`config.mk`:
```
export PLATFORM = asap7
export DESIGN_NAME = mem_access_unit
export DESIGN_NICKNAME = d
export VERILOG_FILES = /design/src/rtl/cpu_mem_pkg.sv /design/src/rtl/mem_req_check.sv /design/src/rtl/mem_access_unit.sv
export SDC_FILE = /design/constraint.sdc
export NUM_CORES = 1
export LEC_CHECK = 0
export ABC_AREA = 1
export ABC_CLOCK_PERIOD_IN_PS = 205
export BUFFER_PORTS_ARGS = -buffer_cell BUFx2_ASAP7_75t_R
export CAP_MARGIN = 20
export CORE_MARGIN = 1
export CORE_UTILIZATION = 50
export CORNER = BC
export DETAILED_ROUTE_END_ITERATION = 6
export GPL_ROUTABILITY_DRIVEN = 0
export HOLD_SLACK_MARGIN = 5.0
export PLACE_DENSITY = 0.88
export SLEW_MARGIN = 20
export SYNTH_ARGS = -nofsm -noshare
export SYNTH_HDL_FRONTEND = slang
export SYNTH_SLANG_ARGS = --single-unit
```
`constraint.sdc`:
```
# times in ps, capacitances in fF
create_clock -name I_clk -period 205 [get_ports I_clk]
set_input_delay 10.25 -clock I_clk [delete_from_list [all_inputs] [get_ports I_clk]]
set_output_delay 10.25 -clock I_clk [all_outputs]
set_load 2 [all_outputs]
```
`src/rtl/cpu_mem_pkg.sv`:
```
// Shared definitions for the CPU-side memory access path and the RAM block.
// Size encodings are common to both sides of the RAM port.
package cpu_mem_pkg;

  localparam logic [1:0] SIZE_BYTE = 2'd1;
  localparam logic [1:0] SIZE_HALF = 2'd2;

  localparam int unsigned RAM_DEPTH_DEFAULT = 2048;

  typedef enum logic [1:0] {
    IDLE  = 2'd0,
    ISSUE = 2'd1,
    READ  = 2'd2,
    DONE  = 2'd3
  } mau_state_t;

endpackage

```
`src/rtl/mem_req_check.sv`:
```
// Combinational legality check of a request's size and address against the RAM range.
module mem_req_check import cpu_mem_pkg::*; #(
  parameter int unsigned ADDR_W    = 16,
  parameter int unsigned RAM_DEPTH = RAM_DEPTH_DEFAULT
) (
  input  logic [1:0]        size_i,
  input  logic [ADDR_W-1:0] addr_i,
  output logic              legal_o
);

  logic [31:0] addr_ext;
  assign addr_ext = 32'(addr_i);

  always_comb begin
    legal_o = 1'b0;
    case (size_i)
      SIZE_BYTE: legal_o = (addr_ext < RAM_DEPTH);
      // Both bytes of a halfword must fall inside the RAM.
      SIZE_HALF: legal_o = (RAM_DEPTH >= 32'd2) && (addr_ext <= RAM_DEPTH - 32'd2);
      default:   legal_o = 1'b0;
    endcase
  end

endmodule

```
`src/rtl/mem_access_unit.sv`:
```
// Initiator side of the byte-addressed RAM port: one CPU load/store at a time,
// with range/size checking and byte zero/sign extension of load data.
module mem_access_unit import cpu_mem_pkg::*; #(
  parameter int unsigned ADDR_W    = 16,
  parameter int unsigned DATA_W    = 16,
  parameter int unsigned RAM_DEPTH = RAM_DEPTH_DEFAULT
) (
  input  logic              I_clk,
  input  logic              I_reset,
  input  logic              I_req_valid,
  output logic              O_req_ready,
  input  logic              I_req_write,
  input  logic [1:0]        I_req_size,
  input  logic              I_req_signed,
  input  logic [ADDR_W-1:0] I_req_addr,
  input  logic [DATA_W-1:0] I_req_wdata,
  output logic              O_resp_valid,
  output logic              O_resp_err,
  output logic [DATA_W-1:0] O_resp_data,
  output logic              O_ram_enable,
  output logic              O_ram_write,
  output logic [1:0]        O_ram_size,
  output logic [ADDR_W-1:0] O_ram_addr,
  output logic [DATA_W-1:0] O_ram_data,
  input  logic [DATA_W-1:0] I_ram_data
);

  mau_state_t        state_q, state_d;
  logic              req_signed_q;
  logic              ram_enable_q, ram_write_q;
  logic [1:0]        ram_size_q;
  logic [ADDR_W-1:0] ram_addr_q;
  logic [DATA_W-1:0] ram_data_q;
  logic              resp_valid_q, resp_err_q;
  logic [DATA_W-1:0] resp_data_q;

  logic              req_legal;
  logic              accept;
  logic [DATA_W-1:0] load_ext;

  mem_req_check #(
    .ADDR_W    (ADDR_W),
    .RAM_DEPTH (RAM_DEPTH)
  ) u_check (
    .size_i  (I_req_size),
    .addr_i  (I_req_addr),
    .legal_o (req_legal)
  );

  assign accept = (state_q == IDLE) && I_req_valid;

  always_comb begin
    load_ext = I_ram_data;
    if (ram_size_q == SIZE_BYTE) begin
      load_ext = {{(DATA_W-8){req_signed_q & I_ram_data[7]}}, I_ram_data[7:0]};
    end
  end

  always_comb begin
    state_d = state_q;
    case (state_q)
      IDLE:    if (I_req_valid) state_d = req_legal ? ISSUE : DONE;
      ISSUE:   state_d = ram_write_q ? DONE : READ;
      READ:    state_d = DONE;
      DONE:    state_d = IDLE;
      default: state_d = IDLE;
    endcase
  end

  always_ff @(posedge I_clk) begin
    if (!I_reset) begin
      state_q      <= IDLE;
      req_signed_q <= 1'b0;
      ram_enable_q <= 1'b0;
      ram_write_q  <= 1'b0;
      ram_size_q   <= 2'd0;
      ram_addr_q   <= '0;
      ram_data_q   <= '0;
      resp_valid_q <= 1'b0;
      resp_err_q   <= 1'b0;
      resp_data_q  <= '0;
    end else begin
      state_q <= state_d;
      case (state_q)
        IDLE: begin
          if (accept) begin
            resp_err_q  <= ~req_legal;
            resp_data_q <= '0;
            // Illegal requests bypass the RAM entirely; O_ram_* keep their old values.
            if (req_legal) begin
              ram_enable_q <= 1'b1;
              ram_write_q  <= I_req_write;
              ram_size_q   <= I_req_size;
              ram_addr_q   <= I_req_addr;
              ram_data_q   <= I_req_wdata;
              req_signed_q <= I_req_signed;
            end else begin
              resp_valid_q <= 1'b1;
            end
          end
        end
        ISSUE: begin
          ram_enable_q <= 1'b0;
          if (ram_write_q) resp_valid_q <= 1'b1;
        end
        READ: begin
          resp_data_q  <= load_ext;
          resp_valid_q <= 1'b1;
        end
        DONE: begin
          resp_valid_q <= 1'b0;
        end
        default: begin
          ram_enable_q <= 1'b0;
          resp_valid_q <= 1'b0;
        end
      endcase
    end
  end

  assign O_req_ready  = (state_q == IDLE);
  assign O_resp_valid = resp_valid_q;
  assign O_resp_err   = resp_err_q;
  assign O_resp_data  = resp_data_q;
  assign O_ram_enable = ram_enable_q;
  assign O_ram_write  = ram_write_q;
  assign O_ram_size   = ram_size_q;
  assign O_ram_addr   = ram_addr_q;
  assign O_ram_data   = ram_data_q;

endmodule

```
# [After elaboration in Yosys (flattened, before gate mapping)]
# Cells that the tools add are included.
[totals] word_cells=49 mem_bits_rw=0 n_memories=0 ff_bits=57 rom_bits=0 latchBits=0 in_bits=55
[classes] n_eq_ne=11 n_reduce_logical=9 n_shift=0 multipliers=0 addsub=0 order_cmp=2 n_bitwise=2 n_mux=15 div=0
[op_table] operator="$mux W16" n=2
[op_table] operator="$pmux W16 S2" n=1
[op_table] operator="$le A16 B11 Y1 const B" n=1
[op_table] operator="$lt A16 B12 Y1 const B" n=1
[op_table] operator="$reduce_and A3 Y1" n=3
[op_table] operator="$pmux W2 S4" n=1
[op_table] operator="$eq A2 B1 Y1 const B" n=3
[op_table] operator="$eq A2 B2 Y1 const B" n=3
[op_table] operator="$mux W1" n=6
[op_table] operator="$ne A2 B2 Y1 const B" n=3
[op_table] operator="$mux W2" n=2
[op_table] operator="$ne A2 B1 Y1 const B" n=2
[op_table] operator="$pmux W1 S2" n=2
[op_table] operator="$pmux W1 S4" n=1
[op_table] operator="$reduce_and A2 Y1" n=2
[op_table] operator="$reduce_bool A2 Y1" n=2
[op_table] operator="$logic_not A2 Y1" n=1
[op_table] operator="$and A1 B1 Y1" n=1
[op_table] operator="$logic_and A1 B1 Y1" n=1
[op_table] operator="$not A1 Y1" n=1

# [Depth between registers and ports, before layout]
# Gate-level depths: netlist of run 1.
[depth] word_depth=5 depth_mapped=9 depth_no_buf=8

# [By module]
# A second synthesis of run 1 with hierarchy kept.
[unflattened] hier_cells=346 area_unflattened_um2=43.405
[by_module_without_submodules] mod="mem_access_unit" seq_area_each_um2=16.621 area_each_um2=41.845 cells_each=329 instances=1
[by_module_without_submodules] mod="mem_req_check" seq_area_each_um2=0.000 area_each_um2=1.560 cells_each=17 instances=1

# [Worst setup path after synthesis of run 1]
# No wires, ideal clock.
[synth_timing] path_type="register -> register" startpoint="register state_q[0]" endpoint="register resp_data_q[6] (netlist: O_resp_data[6])" period_less_slack_ps=172.9 t_arrival_ps=157.8 path_slack_ps=32.1 setup_time_ps=15.0 stages_incl_launch_ff=8 cell_sequence="DFFHQNx1 > BUFx3 > AND3x1 > INVx1 > NAND2x1 > BUFx3 > AO32x1 > AND2x2"
[synth_via] elab_chain_len=4
[synth_lines] element="start: declaration" line_no="mem_access_unit.sv:28" source="mau_state_t state_q, state_d;"
[synth_lines] element="start signal: assignment" line_no="mem_access_unit.sv:83" source="state_q <= state_d;"
[synth_lines] element="$logic_not A2 Y1" line_no="mem_access_unit.sv:50, mem_access_unit.sv:84"
[synth_lines] element="$logic_and A1 B1 Y1" line_no="mem_access_unit.sv:50" source="assign accept = (state_q == IDLE) && I_req_valid;"
[synth_lines] element="$ne A2 B1 Y1 (no source line)"
[synth_lines] element="$reduce_and A2 Y1 (no source line)"
[synth_lines] element="end signal: assignment" line_no="mem_access_unit.sv:107" source="resp_data_q <= load_ext;"
[synth_lines] element="end: declaration" line_no="mem_access_unit.sv:35" source="logic [DATA_W-1:0] resp_data_q;"
# Several ways; a longest one is shown, not always the timed one.
# A chain may end at the register's enable or synchronous reset.

# [Final worst setup path of run 1]
[layout_timing] startpoint="register state_q[1]" endpoint="register ram_addr_q[4] (netlist: O_ram_addr[4])"
[layout_via] elab_chain_len=3
[layout_lines] element="$logic_not A2 Y1 (*)" line_no="mem_access_unit.sv:50, mem_access_unit.sv:84"
[layout_lines] element="$logic_and A1 B1 Y1" line_no="mem_access_unit.sv:50"
[layout_lines] element="$reduce_and A3 Y1 (no source line) (*)"
[layout_lines] element="end signal: assignment" line_no="mem_access_unit.sv:94" source="ram_addr_q <= I_req_addr;"
[layout_lines] element="end: declaration" line_no="mem_access_unit.sv:32" source="logic [ADDR_W-1:0] ram_addr_q;"
# Every way passes the cells marked *; elsewhere a longest branch is shown, timed or not.

==> results of run 1 <==
## cells in the final DEF (no fill, tap or decap)
master and count:
INVx1 62, AOI21x1 41, BUFx3 4, AO32x1 8, BUFx4f 2, AO21x1 12, OA21x2 1, NAND2x1 18
NOR3x1 1, BUFx6f 5, AND3x1 10, AOI211x1 2, BUFx2 251, DFFHQNx1 57, NOR2x1 7, BUFx12 3
NAND2x2 1, OAI21x1 40, AND2x2 12, INVx2 1, OR4x1 1
## worst max path at each step
stage,end,depth (start not counted),slack [ps],from
floorplan,O_resp_data[6],7,32,state_q[0]
global placement,O_ram_data[3],10,29,I_req_addr[7]
detailed placement,O_ram_data[10],10,27,I_req_addr[5]
CTS,O_ram_addr[4],7,16,state_q[1]
global route,O_ram_addr[4],7,6,state_q[1]
finish,O_ram_addr[4],7,12,state_q[1]
## per-stage QoR
| step | area, sq um | hold slack, ps | util, % | instances | setup slack (ps) |
|---|---|---|---|---|---|
| after floorplan | 37.8 | 13.0 | - | 292 | 32.1 |
| after global placement | 46.6 | 26.4 | 64.5 | 454 | 29.3 |
| after detailed placement | 46.6 | 27.1 | 64.5 | 454 | 27.4 |
| after CTS | 55.7 | -12.6 | 77.1 | 571 | 16.0 |
| after global routing | 57.9 | 7.09 | 80.1 | 601 | 5.98 |
| final | 57.9 | 7.44 | 80.1 | 601 | 12.3 |
## cell families (layout without fill, tap and decap cells)
| kind of cell | Yosys count | in the layout |
|---|---|---|
| AOI/OAI and AO/OA | 104 | 104 |
| and+or+nand+nor | 50 | 50 |
| DFF | 57 | 57 |
| buffers and inverters | 81 | 328 |
## critical path, delay by kind of cell (launching register included)
kind            cells  cell delay, ps
simple gates        2              53
buf+inv             3              59
compound gates      2              18
flops               1              54
## cell usage after synthesis, types with 4 or more instances
cell type / instances / area share, %
AO21x1: 12 / 2.8
BUFx3: 4 / 0.92
OAI21x1: 40 / 12
INVx1: 62 / 7.2
AOI21x1: 41 / 13
AND2x2: 12 / 2.8
NAND2x1: 18 / 4.2
DFFHQNx1: 57 / 44
AO32x1: 8 / 2.5
BUFx2: 8 / 1.5
AND3x1: 10 / 2.3
NOR2x1: 7 / 1.6
## where the power goes
group	internal (mW)	total, mW	switching (mW)	leakage, nW
Sequential	0.433	0.440	0.00642	9.36
Combinational	0.102	0.195	0.0927	23.2
Clock	0.192	0.349	0.158	1.34
## flip-flops by register name, indices dropped and copies added (netlist names), 2 cells and up
| signal | cells |
|---|---|
| O_ram_data | 16 |
| O_resp_data | 16 |
| O_ram_addr | 16 |
| O_ram_size | 2 |
| state_q | 2 |
## metal layers
metal	global-route usage, %	vias to the layer above	share of wire (%)
M1	-	1417	-
M2	18.9	1791	32
M3	23.1	215	52
M4	4.90	64	10
M5	5.18	2	6.0
M6	0	0	0
M7	0	-	0
## final cells by class
class | instances | area [sq um]
Clock buffer | 16 | 1.74
Fill cell | 332 | 14.4
Inverter | 63 | 2.77
Multi-Input combinational cell | 154 | 16.4
Sequential cell | 57 | 16.6
Tap cell | 62 | 1.81
Timing Repair Buffer | 249 | 18.6
==> metrics.cfg, run 1 <==
[outcome]
status=finished, final reports clean

[global_route]
track_usage_pct=10.7
grt_start_max_net_pins=39
grt_pass1_vias=3513
grt_pass1_wl_um=1520
grt_overflow_total=0

[critical_path]
rrSetupSlack_ps=12
crit_slowest_cell=DFFHQNx1
cp-end-kind=register
cp_cell_sequence=AND3x1 > NAND2x2 > BUFx6f > OAI21x1 > BUFx2 > AOI21x1 > BUFx2
crit_fanout=14
cpMostUsedCell=BUFx2
reg2regPathDepth=7
crit_type=reg2reg
max_stage_delay_ps=54
r2r_end=O_ram_addr[4]
critPathLaunchType=register
reg2reg_from=state_q[1]
worstPathArrival_ps=232
crit_required_ps=244

[detailed_routing]
wl_m4_um=99
drtPass1Iterations=2
wl_m3_um=510
wl_m2_um=319
wire_per_inst_um=1.64
drtAntennaViolNets=0
drt-vias-per-instance=5.81
vias=3489
drc=0
drt_iter0_drc=74
wl_um=988

[die]
dieArea_sq_um=114
start_util_pct=52.3
die_w_um=10.7
die_y_um=10.7
io_pins=110
design.core.area_sq_um=72.3
rows=31

[cells_and_area]
final_layout_size_suffix_gt1_share_pct=51.9
n_antenna_cell=0
fin_nets=589
area_growth_pct=53.0

[synth]
synth_area_sq_um=37.9
ys_ff_latch=57
synth_compound_area_share_pct=31.4
synth_xor_area_share_pct=0
synth-main-ff-cell=DFFHQNx1
yosysSeqAreaShare_pct=43.9
netlist_instances=292
ys_warn_count=1
synth_fa_ha_area_share_pct=0
ys_types=21
postSynthAreaPerCell_sq_um=0.130
synth-simple-area-share_pct=11.9
synth_comb_area_leader=compound AO/OA/AOI/OAI gates
syn_nets=347
async_flop_share_pct=0

[timing]
rsz0062_at_grt=false
hold_violations=0
post-route-min-period_ps=193
worst_pin_slew_ps=96.9
timing.final.crit_share_pct=94.0
setup_violations=0
tns_ps=0
relSlewSlack_pct=69.7
maxSlewViolCount=0
fin_skew_ps=5.19
fmax_mhz=5190

[worst_hold_path]
hp-start=I_req_size[0]
whs_endpoint=O_ram_size[0]
whs_path_depth=5
hold_path_class=in2reg

[clocking]
cts_tree=built
cts_resized=0
path_clk_slew_ps=21
cts_sinks=57
cts_buffers=9
cts.path.max_buffers=2
clock_latency_ps=46
postCtsSetupBuffers=0
clock-root-buffer=BUFx2
cts_hold_buf=101
ctsHtreeMaxLevel=3

[job]
maxCapViolations=0

[power_and_ir_drop]
power_density_nw_per_um2=17000
vdd_drop_max_mv=4.63
power.total_mw=0.983
p_leak_nw=33.9

[place]
portBuffers=109
place.detailed.hpwl_um=599

(Power assumes the default switching activity.)
==> inputs of run 2 (changes only) <==
- RECOVER_POWER: default -> 100
- SKIP_LAST_GASP: default -> 1
==> run 2 against run 1 <==
- core utilization fell by 0.18 points
- cell count is the same
- register-to-register slack about the same
- combinational power about the same
- power about the same
- flip-flop and latch count is the same
- hold slack barely moved
- critical path depth decreased by 1
- routed wire length increased by 0.10%
- clock power barely moved
- worst setup slack worse by 1.2 ps
==> metrics.cfg, run 2 (synthesis gave the netlist of run 1 again) <==
[outcome]
status=finished, final reports clean  ; unchanged

[clocking]
clock_latency_ps=46  ; about the same
cts.path.max_buffers=2  ; unchanged
cts_sinks=57  ; unchanged
ctsHtreeMaxLevel=3  ; unchanged
path_clk_slew_ps=20  ; was 21 ps
clock-root-buffer=BUFx2  ; unchanged
cts_tree=built  ; unchanged
cts_buffers=9  ; unchanged

[critical_path]
critical_path_buf_inv_count=2  ; was 3
reg2regPathDepth=6  ; was 7
cp.depth=6  ; was 7
crit_required_ps=240  ; was 244 ps
worstPathArrival_ps=229  ; was 232 ps
r2r_end=O_ram_data[12]  ; was O_ram_addr[4]
max_stage_delay_ps=54  ; about the same
cp_cell_sequence=AND3x1 > NAND2x2 > BUFx3 > OAI21x1 > BUFx2 > AOI21x1  ; was AND3x1 > NAND2x2 > BUFx6f > OAI21x1 > BUFx2 > AOI21x1 > BUFx2
crit_type=reg2reg  ; unchanged
crit_family=flip-flops  ; was buffers and inverters
crit_end=O_ram_data[12]  ; was O_ram_addr[4]
cp-end-kind=register  ; unchanged
reg2reg_from=state_q[1]  ; unchanged
crit_slowest_cell=DFFHQNx1  ; unchanged
rrSetupSlack_ps=11  ; was 12 ps
crit_fanout=14  ; unchanged
startpoint=state_q[1]  ; unchanged
critPathLaunchType=register  ; unchanged

[detailed_routing]
drtPass1Iterations=2  ; unchanged
vias=3505  ; was 3,489
drt_iter0_drc=51  ; was 74
wire_per_inst_um=1.65  ; was 1.64 um
drc=0  ; unchanged
wl_um=989  ; was 988 um
drt-vias-per-instance=5.83  ; was 5.81
drtAntennaViolNets=0  ; unchanged

[die]
die_w_um=10.7  ; unchanged
die_y_um=10.7  ; unchanged
design.core.area_sq_um=72.3  ; unchanged
io_pins=110  ; unchanged
start_util_pct=52.3  ; unchanged
dieArea_sq_um=114  ; unchanged
rows=31  ; unchanged

[cells_and_area]
fin_nets=589  ; unchanged
mostFrequentLayoutCells=BUFx2 (255), INVx1 (63), DFFHQNx1 (57)  ; was BUFx2 (251), INVx1 (62), DFFHQNx1 (57)
fin_util_pct=79.9  ; was 80.1%
final_area_sq_um=57.8  ; was 57.9 sq um
multi_input_area_sq_um=16.4  ; unchanged
final_layout_size_suffix_gt1_share_pct=51.8  ; was 51.9%
area_growth_pct=52.7  ; was 53.0%
fill_cells=334  ; was 332
ff_latch_area_sq_um=16.6  ; unchanged
layout_commonest_cell=BUFx2  ; unchanged
n_antenna_cell=0  ; unchanged

[timing]
whs_ps=7.43  ; was 7.44 ps
timing.final.crit_share_pct=94.6  ; was 94.0%
fmax_mhz=5160  ; was 5190 MHz
maxSlewViolCount=0  ; unchanged
hold_violations=0  ; unchanged
post-route-min-period_ps=194  ; was 193 ps
rsz0062_at_grt=false  ; unchanged
tns_ps=0  ; unchanged
fin_skew_ps=5.01  ; was 5.19 ps
setup_violations=0  ; unchanged
relSlewSlack_pct=69.7  ; about the same
worst_pin_slew_ps=96.9  ; about the same

[power_and_ir_drop]
p_leak_nw=33.6  ; was 33.9 nW
power_density_nw_per_um2=17000  ; about the same
power.total_mw=0.983  ; about the same
vdd_drop_max_mv=4.64  ; was 4.63 mV

[global_route]
busiest_layer=M3  ; unchanged
grt_pass1_vias=3513  ; unchanged
track_usage_pct=10.7  ; unchanged
grtUsagem2_pct=18.9  ; unchanged
grt_start_max_net_pins=39  ; unchanged
m3_usage_pct=23.1  ; unchanged
m4_usage_pct=4.90  ; unchanged
grt_pass1_wl_um=1520  ; unchanged
grt_overflow_total=0  ; unchanged

[place]
portBuffers=109  ; unchanged
place.detailed.hpwl_um=599  ; unchanged
placed_area_sq_um=46.6  ; unchanged

[worst_hold_path]
hold_path_class=in2reg  ; unchanged

[job]
maxCapViolations=0  ; unchanged

-- run 2: changes by cell type in the layout (fill, tap and decap cells not counted) --
cell / delta
INVx1: +1
BUFx2: +4
INVx2: -1
BUFx3: -3
BUFx6f: -1
-- run 2: report_power, final --
part           switching [mW]  internal [mW]  total (mW)
clock network           0.158          0.192       0.350
logic                  0.0929          0.101       0.194
registers             0.00637          0.433       0.440
total                   0.257          0.726       0.983
-- run 2: area by class of cell --
| type | instances | area share [%] |
|---|---|---|
| repair buffers | 249 | 31.9 |
| flip-flops and latches | 57 | 28.8 |
| multi-input cells | 154 | 28.4 |
| inverters | 63 | 4.77 |
| well taps | 62 | 3.13 |
| clock buffers | 16 | 3.00 |
-- run 2: worst min-delay path by stage --
stage,depth (start not counted),endpoint,slack [ps],start
2_1_floorplan,2,O_ram_addr[10],13,I_req_addr[10]
4_1_cts,4,O_resp_data[11],-13,I_ram_data[11]
3_3_place_gp,3,O_ram_data[12],26,I_req_wdata[12]
6_report,5,O_ram_size[0],7,I_req_size[0]
3_5_place_dp,3,O_ram_data[0],27,I_req_wdata[0]
5_1_grt,5,O_ram_size[0],7,I_req_size[0]
-- run 2: worst reg2reg max path, stage by stage (launching register included) --
cell      delay [ps]
DFFHQNx1          54
AND3x1            24
NAND2x2           30
BUFx3             38
OAI21x1           14
BUFx2             18
AOI21x1            9
-- run 2: layer usage --
layer / vias to the layer above / wire (um)
M1: 1417 / -
M2: 1801 / 319
M3: 219 / 509
M4: 66 / 100
M5: 2 / 59
M6: 0 / 0
M7: - / 0
-- run 2: what timing repair did --
item | 4_1_cts | 5_1_grt
endpoints found under the setup margin | 0 | 0
hold endpoints to repair | 50 | 17
hold buffers | 101 | 30
setup buffers | 0 | 0
gates resized for setup | 0 | 0
-- run 2: through the flow --
step	setup WS [ps]	cells
floorplan	32.1	292
global placement	29.3	454
detailed placement	27.4	454
CTS	16.0	571
global route	4.72	601
finish	11.1	601
==> inputs of run 3 (changes only) <==
- ABC_AREA: 1 -> default
- ABC_CLOCK_PERIOD_IN_PS: 205 -> 174
- CORE_UTILIZATION: 50 -> 45
- PLACE_DENSITY: 0.88 -> 0.84
- RECOVER_POWER: 100 -> default
- clock period: 205 -> 174 ps (I/O delays scaled with it)
==> run 3 against run 2 <==
- synthesized area decreased by 1.4%
- via count fell by 2.9%
- critical path depth down 2
- critical path type is now reg2out
==> metrics.cfg, run 3 <==
[synth]
postSynthAreaPerCell_sq_um=0.126  ; was 0.130 sq um
ys_ff_latch=57  ; unchanged
async_flop_share_pct=0  ; unchanged
yosysMostFrequentCell=INVx1  ; unchanged
netlist_instances=297  ; was 292
synthTopCellsByCount=INVx1 (63), DFFHQNx1 (57), OA211x2 (32)  ; was INVx1 (62), DFFHQNx1 (57), AOI21x1 (41)
ys_warn_count=1  ; unchanged
syn_nets=352  ; was 347
ys_top_cells_by_area=DFFHQNx1 (45%), OA211x2 (10%), OA21x2 (8.5%)  ; was DFFHQNx1 (44%), AOI21x1 (13%), OAI21x1 (12%)
yosysSeqAreaShare_pct=44.5  ; was 43.9%
synth_top_area_cell=DFFHQNx1  ; unchanged
ys_types=26  ; was 21
synth_area_sq_um=37.3  ; was 37.9 sq um
synth-main-ff-cell=DFFHQNx1  ; unchanged
synth_top_area_share_pct=44.5  ; was 43.9%

[place]
place.detailed.hpwl_um=627  ; was 599 um
place_ws_ps=0.570  ; was 27.4 ps
portBuffers=109  ; unchanged

[cells_and_area]
area_growth_pct=42.8  ; was 52.7%
final_layout_size_suffix_gt1_share_pct=60.8  ; was 51.8%
ff_latch_area_sq_um=16.6  ; unchanged
n_antenna_cell=0  ; unchanged
mostFrequentLayoutCells=BUFx2 (182), INVx1 (63), DFFHQNx1 (57)  ; was BUFx2 (255), INVx1 (63), DFFHQNx1 (57)
multi_input_area_sq_um=15.8  ; was 16.4 sq um
fin_nets=528  ; was 589
fill_cells=423  ; was 334
layout_commonest_cell=BUFx2  ; unchanged

[critical_path]
crit_fanout=16  ; was 14
startpoint=state_q[0]  ; was state_q[1]
cp_cell_sequence=BUFx3 > NAND2x1 > INVx1 > BUFx2  ; was AND3x1 > NAND2x2 > BUFx3 > OAI21x1 > BUFx2 > AOI21x1
crit_required_ps=165  ; was 240 ps
crit_slowest_cell=DFFHQNx1  ; unchanged
crit_type=reg2out  ; was reg2reg
reg2reg_from=state_q[1]  ; unchanged
max_stage_delay_ps=44  ; was 54 ps
cp-end-kind=primary output  ; was register
critPathLaunchType=register  ; unchanged
reg2regPathDepth=6  ; unchanged
worstPathArrival_ps=157  ; was 229 ps

[clocking]
cts_sinks=57  ; unchanged
path_clk_slew_ps=21  ; was 20 ps
clock_latency_ps=43  ; was 46 ps
cts_buffers=9  ; unchanged
clock-root-buffer=BUFx2  ; unchanged
cts_tree=built  ; unchanged
ctsHtreeMaxLevel=3  ; unchanged
cts.path.max_buffers=2  ; unchanged

[die]
rows=33  ; was 31
die_y_um=11.1  ; was 10.7 um
dieArea_sq_um=123  ; was 114 sq um
design.core.area_sq_um=80.8  ; was 72.3 sq um
start_util_pct=46.2  ; was 52.3%
die_w_um=11.1  ; was 10.7 um
io_pins=110  ; unchanged

[global_route]
grt_start_max_net_pins=35  ; was 39
grt_overflow_total=0  ; unchanged
grt_pass1_vias=3362  ; was 3,513
track_usage_pct=9.20  ; was 10.7%
grt_pass1_wl_um=1460  ; was 1520 um

[detailed_routing]
vias=3405  ; was 3,505
wl_m2_um=310  ; was 319 um
wl_um=916  ; was 989 um
drtPass1Iterations=4  ; was 2
wl_m3_um=431  ; was 509 um
drtAntennaViolNets=0  ; unchanged
drt_iter0_drc=115  ; was 51
drc=0  ; unchanged
drt-vias-per-instance=6.27  ; was 5.83
wl_m4_um=123  ; was 100 um
wire_per_inst_um=1.69  ; was 1.65 um

[timing]
post-route-min-period_ps=166
relSlewSlack_pct=80.5  ; was 69.7%
tns_ps=0  ; unchanged
worst_pin_slew_ps=62.4  ; was 96.9 ps
fmax_mhz=6030
setup_violations=0  ; unchanged
hold_violations=0  ; unchanged
timing.final.crit_share_pct=95.4
rsz0062_at_grt=false  ; unchanged
fin_skew_ps=3.11  ; was 5.01 ps
setup_ws_ps=8.05  ; was 11.1 ps
maxSlewViolCount=0  ; unchanged

[power_and_ir_drop]
power_density_nw_per_um2=21000  ; was 17,000 nW/um^2
vdd_drop_max_mv=5.68  ; was 4.64 mV
power.total_mw=1.12  ; was 0.983 mW
p_leak_nw=35.1  ; was 33.6 nW

[worst_hold_path]
hold_path_class=in2reg  ; unchanged
whs_path_depth=4  ; was 5
hp-start=I_req_valid  ; was I_req_size[0]

[outcome]
status=finished, final reports clean  ; unchanged

[job]
maxCapViolations=0  ; unchanged

## run 3: changes by cell type in the layout (fill, tap and decap cells not counted), moves of 15 or more
cell     delta
NAND2x1    -15
OA21x2     +30
BUFx2      -73
AOI21x1    -40
OR4x1      +30
OA211x2    +32
OAI21x1    -39
## run 3: cell families (layout without fill, tap and decap cells)
family / Yosys count / count (layout) / synth area share [%]
AOI/OAI and AO/OA: 74 / 74 / 21.8
and+or+nand+nor: 78 / 78 / 20.5
DFF: 57 / 57 / 44.5
buffers and inverters: 88 / 268 / 13.2
## run 3: repair_timing
item,CTS,global route
gates resized for setup,0,0
endpoints found under the setup margin,0,5
hold buffers,60,3
endpoints found under the hold margin,53,2
setup buffers,0,2
## run 3: worst paths after layout
path                         end  slack [ps]
hold / removal        state_q[1]           8
hold reg to reg   O_ram_addr[12]          41
setup / recovery     O_req_ready           8
setup reg to reg   O_ram_size[0]          10
## run 3: cell type report
class	instances	area share (%)
sequential	57	31.2
multi-input combinational	152	29.6
timing repair buffer	190	27.1
inverter	63	5.17
tap	66	3.61
clock buffer	15	3.34
## run 3: through the flow
step | hold WS, ps | instances | area [sq um] | utilization, %
floorplan | 23.5 | 297 | 37.3 | -
global placement | 39.6 | 463 | 46.7 | 57.8
detailed placement | 39.5 | 463 | 46.7 | 57.8
CTS | 5.23 | 538 | 52.9 | 65.4
global route | 6.34 | 543 | 53.3 | 66.0
finish | 8.35 | 543 | 53.3 | 66.0
## run 3: worst max-delay path: cells and delay by family, from the launching register on
kind,cells,cell delay (ps)
buffers and inverters,3,51
flip-flops,1,44
AND/OR/NAND/NOR,1,18
## run 3: report_power, final
part | switching (mW) | internal, mW
Clock | 0.176 | 0.243
Combinational | 0.0823 | 0.104
Sequential | 0.00523 | 0.509
Total | 0.263 | 0.856
## run 3: per-layer routing
metal / track usage (%) / part of all wire (%)
M7: 0 / 0
M6: 0 / 0
M5: 4.13 / 5.6
M4: 4.70 / 13
M3: 18.1 / 47
M2: 18.1 / 34
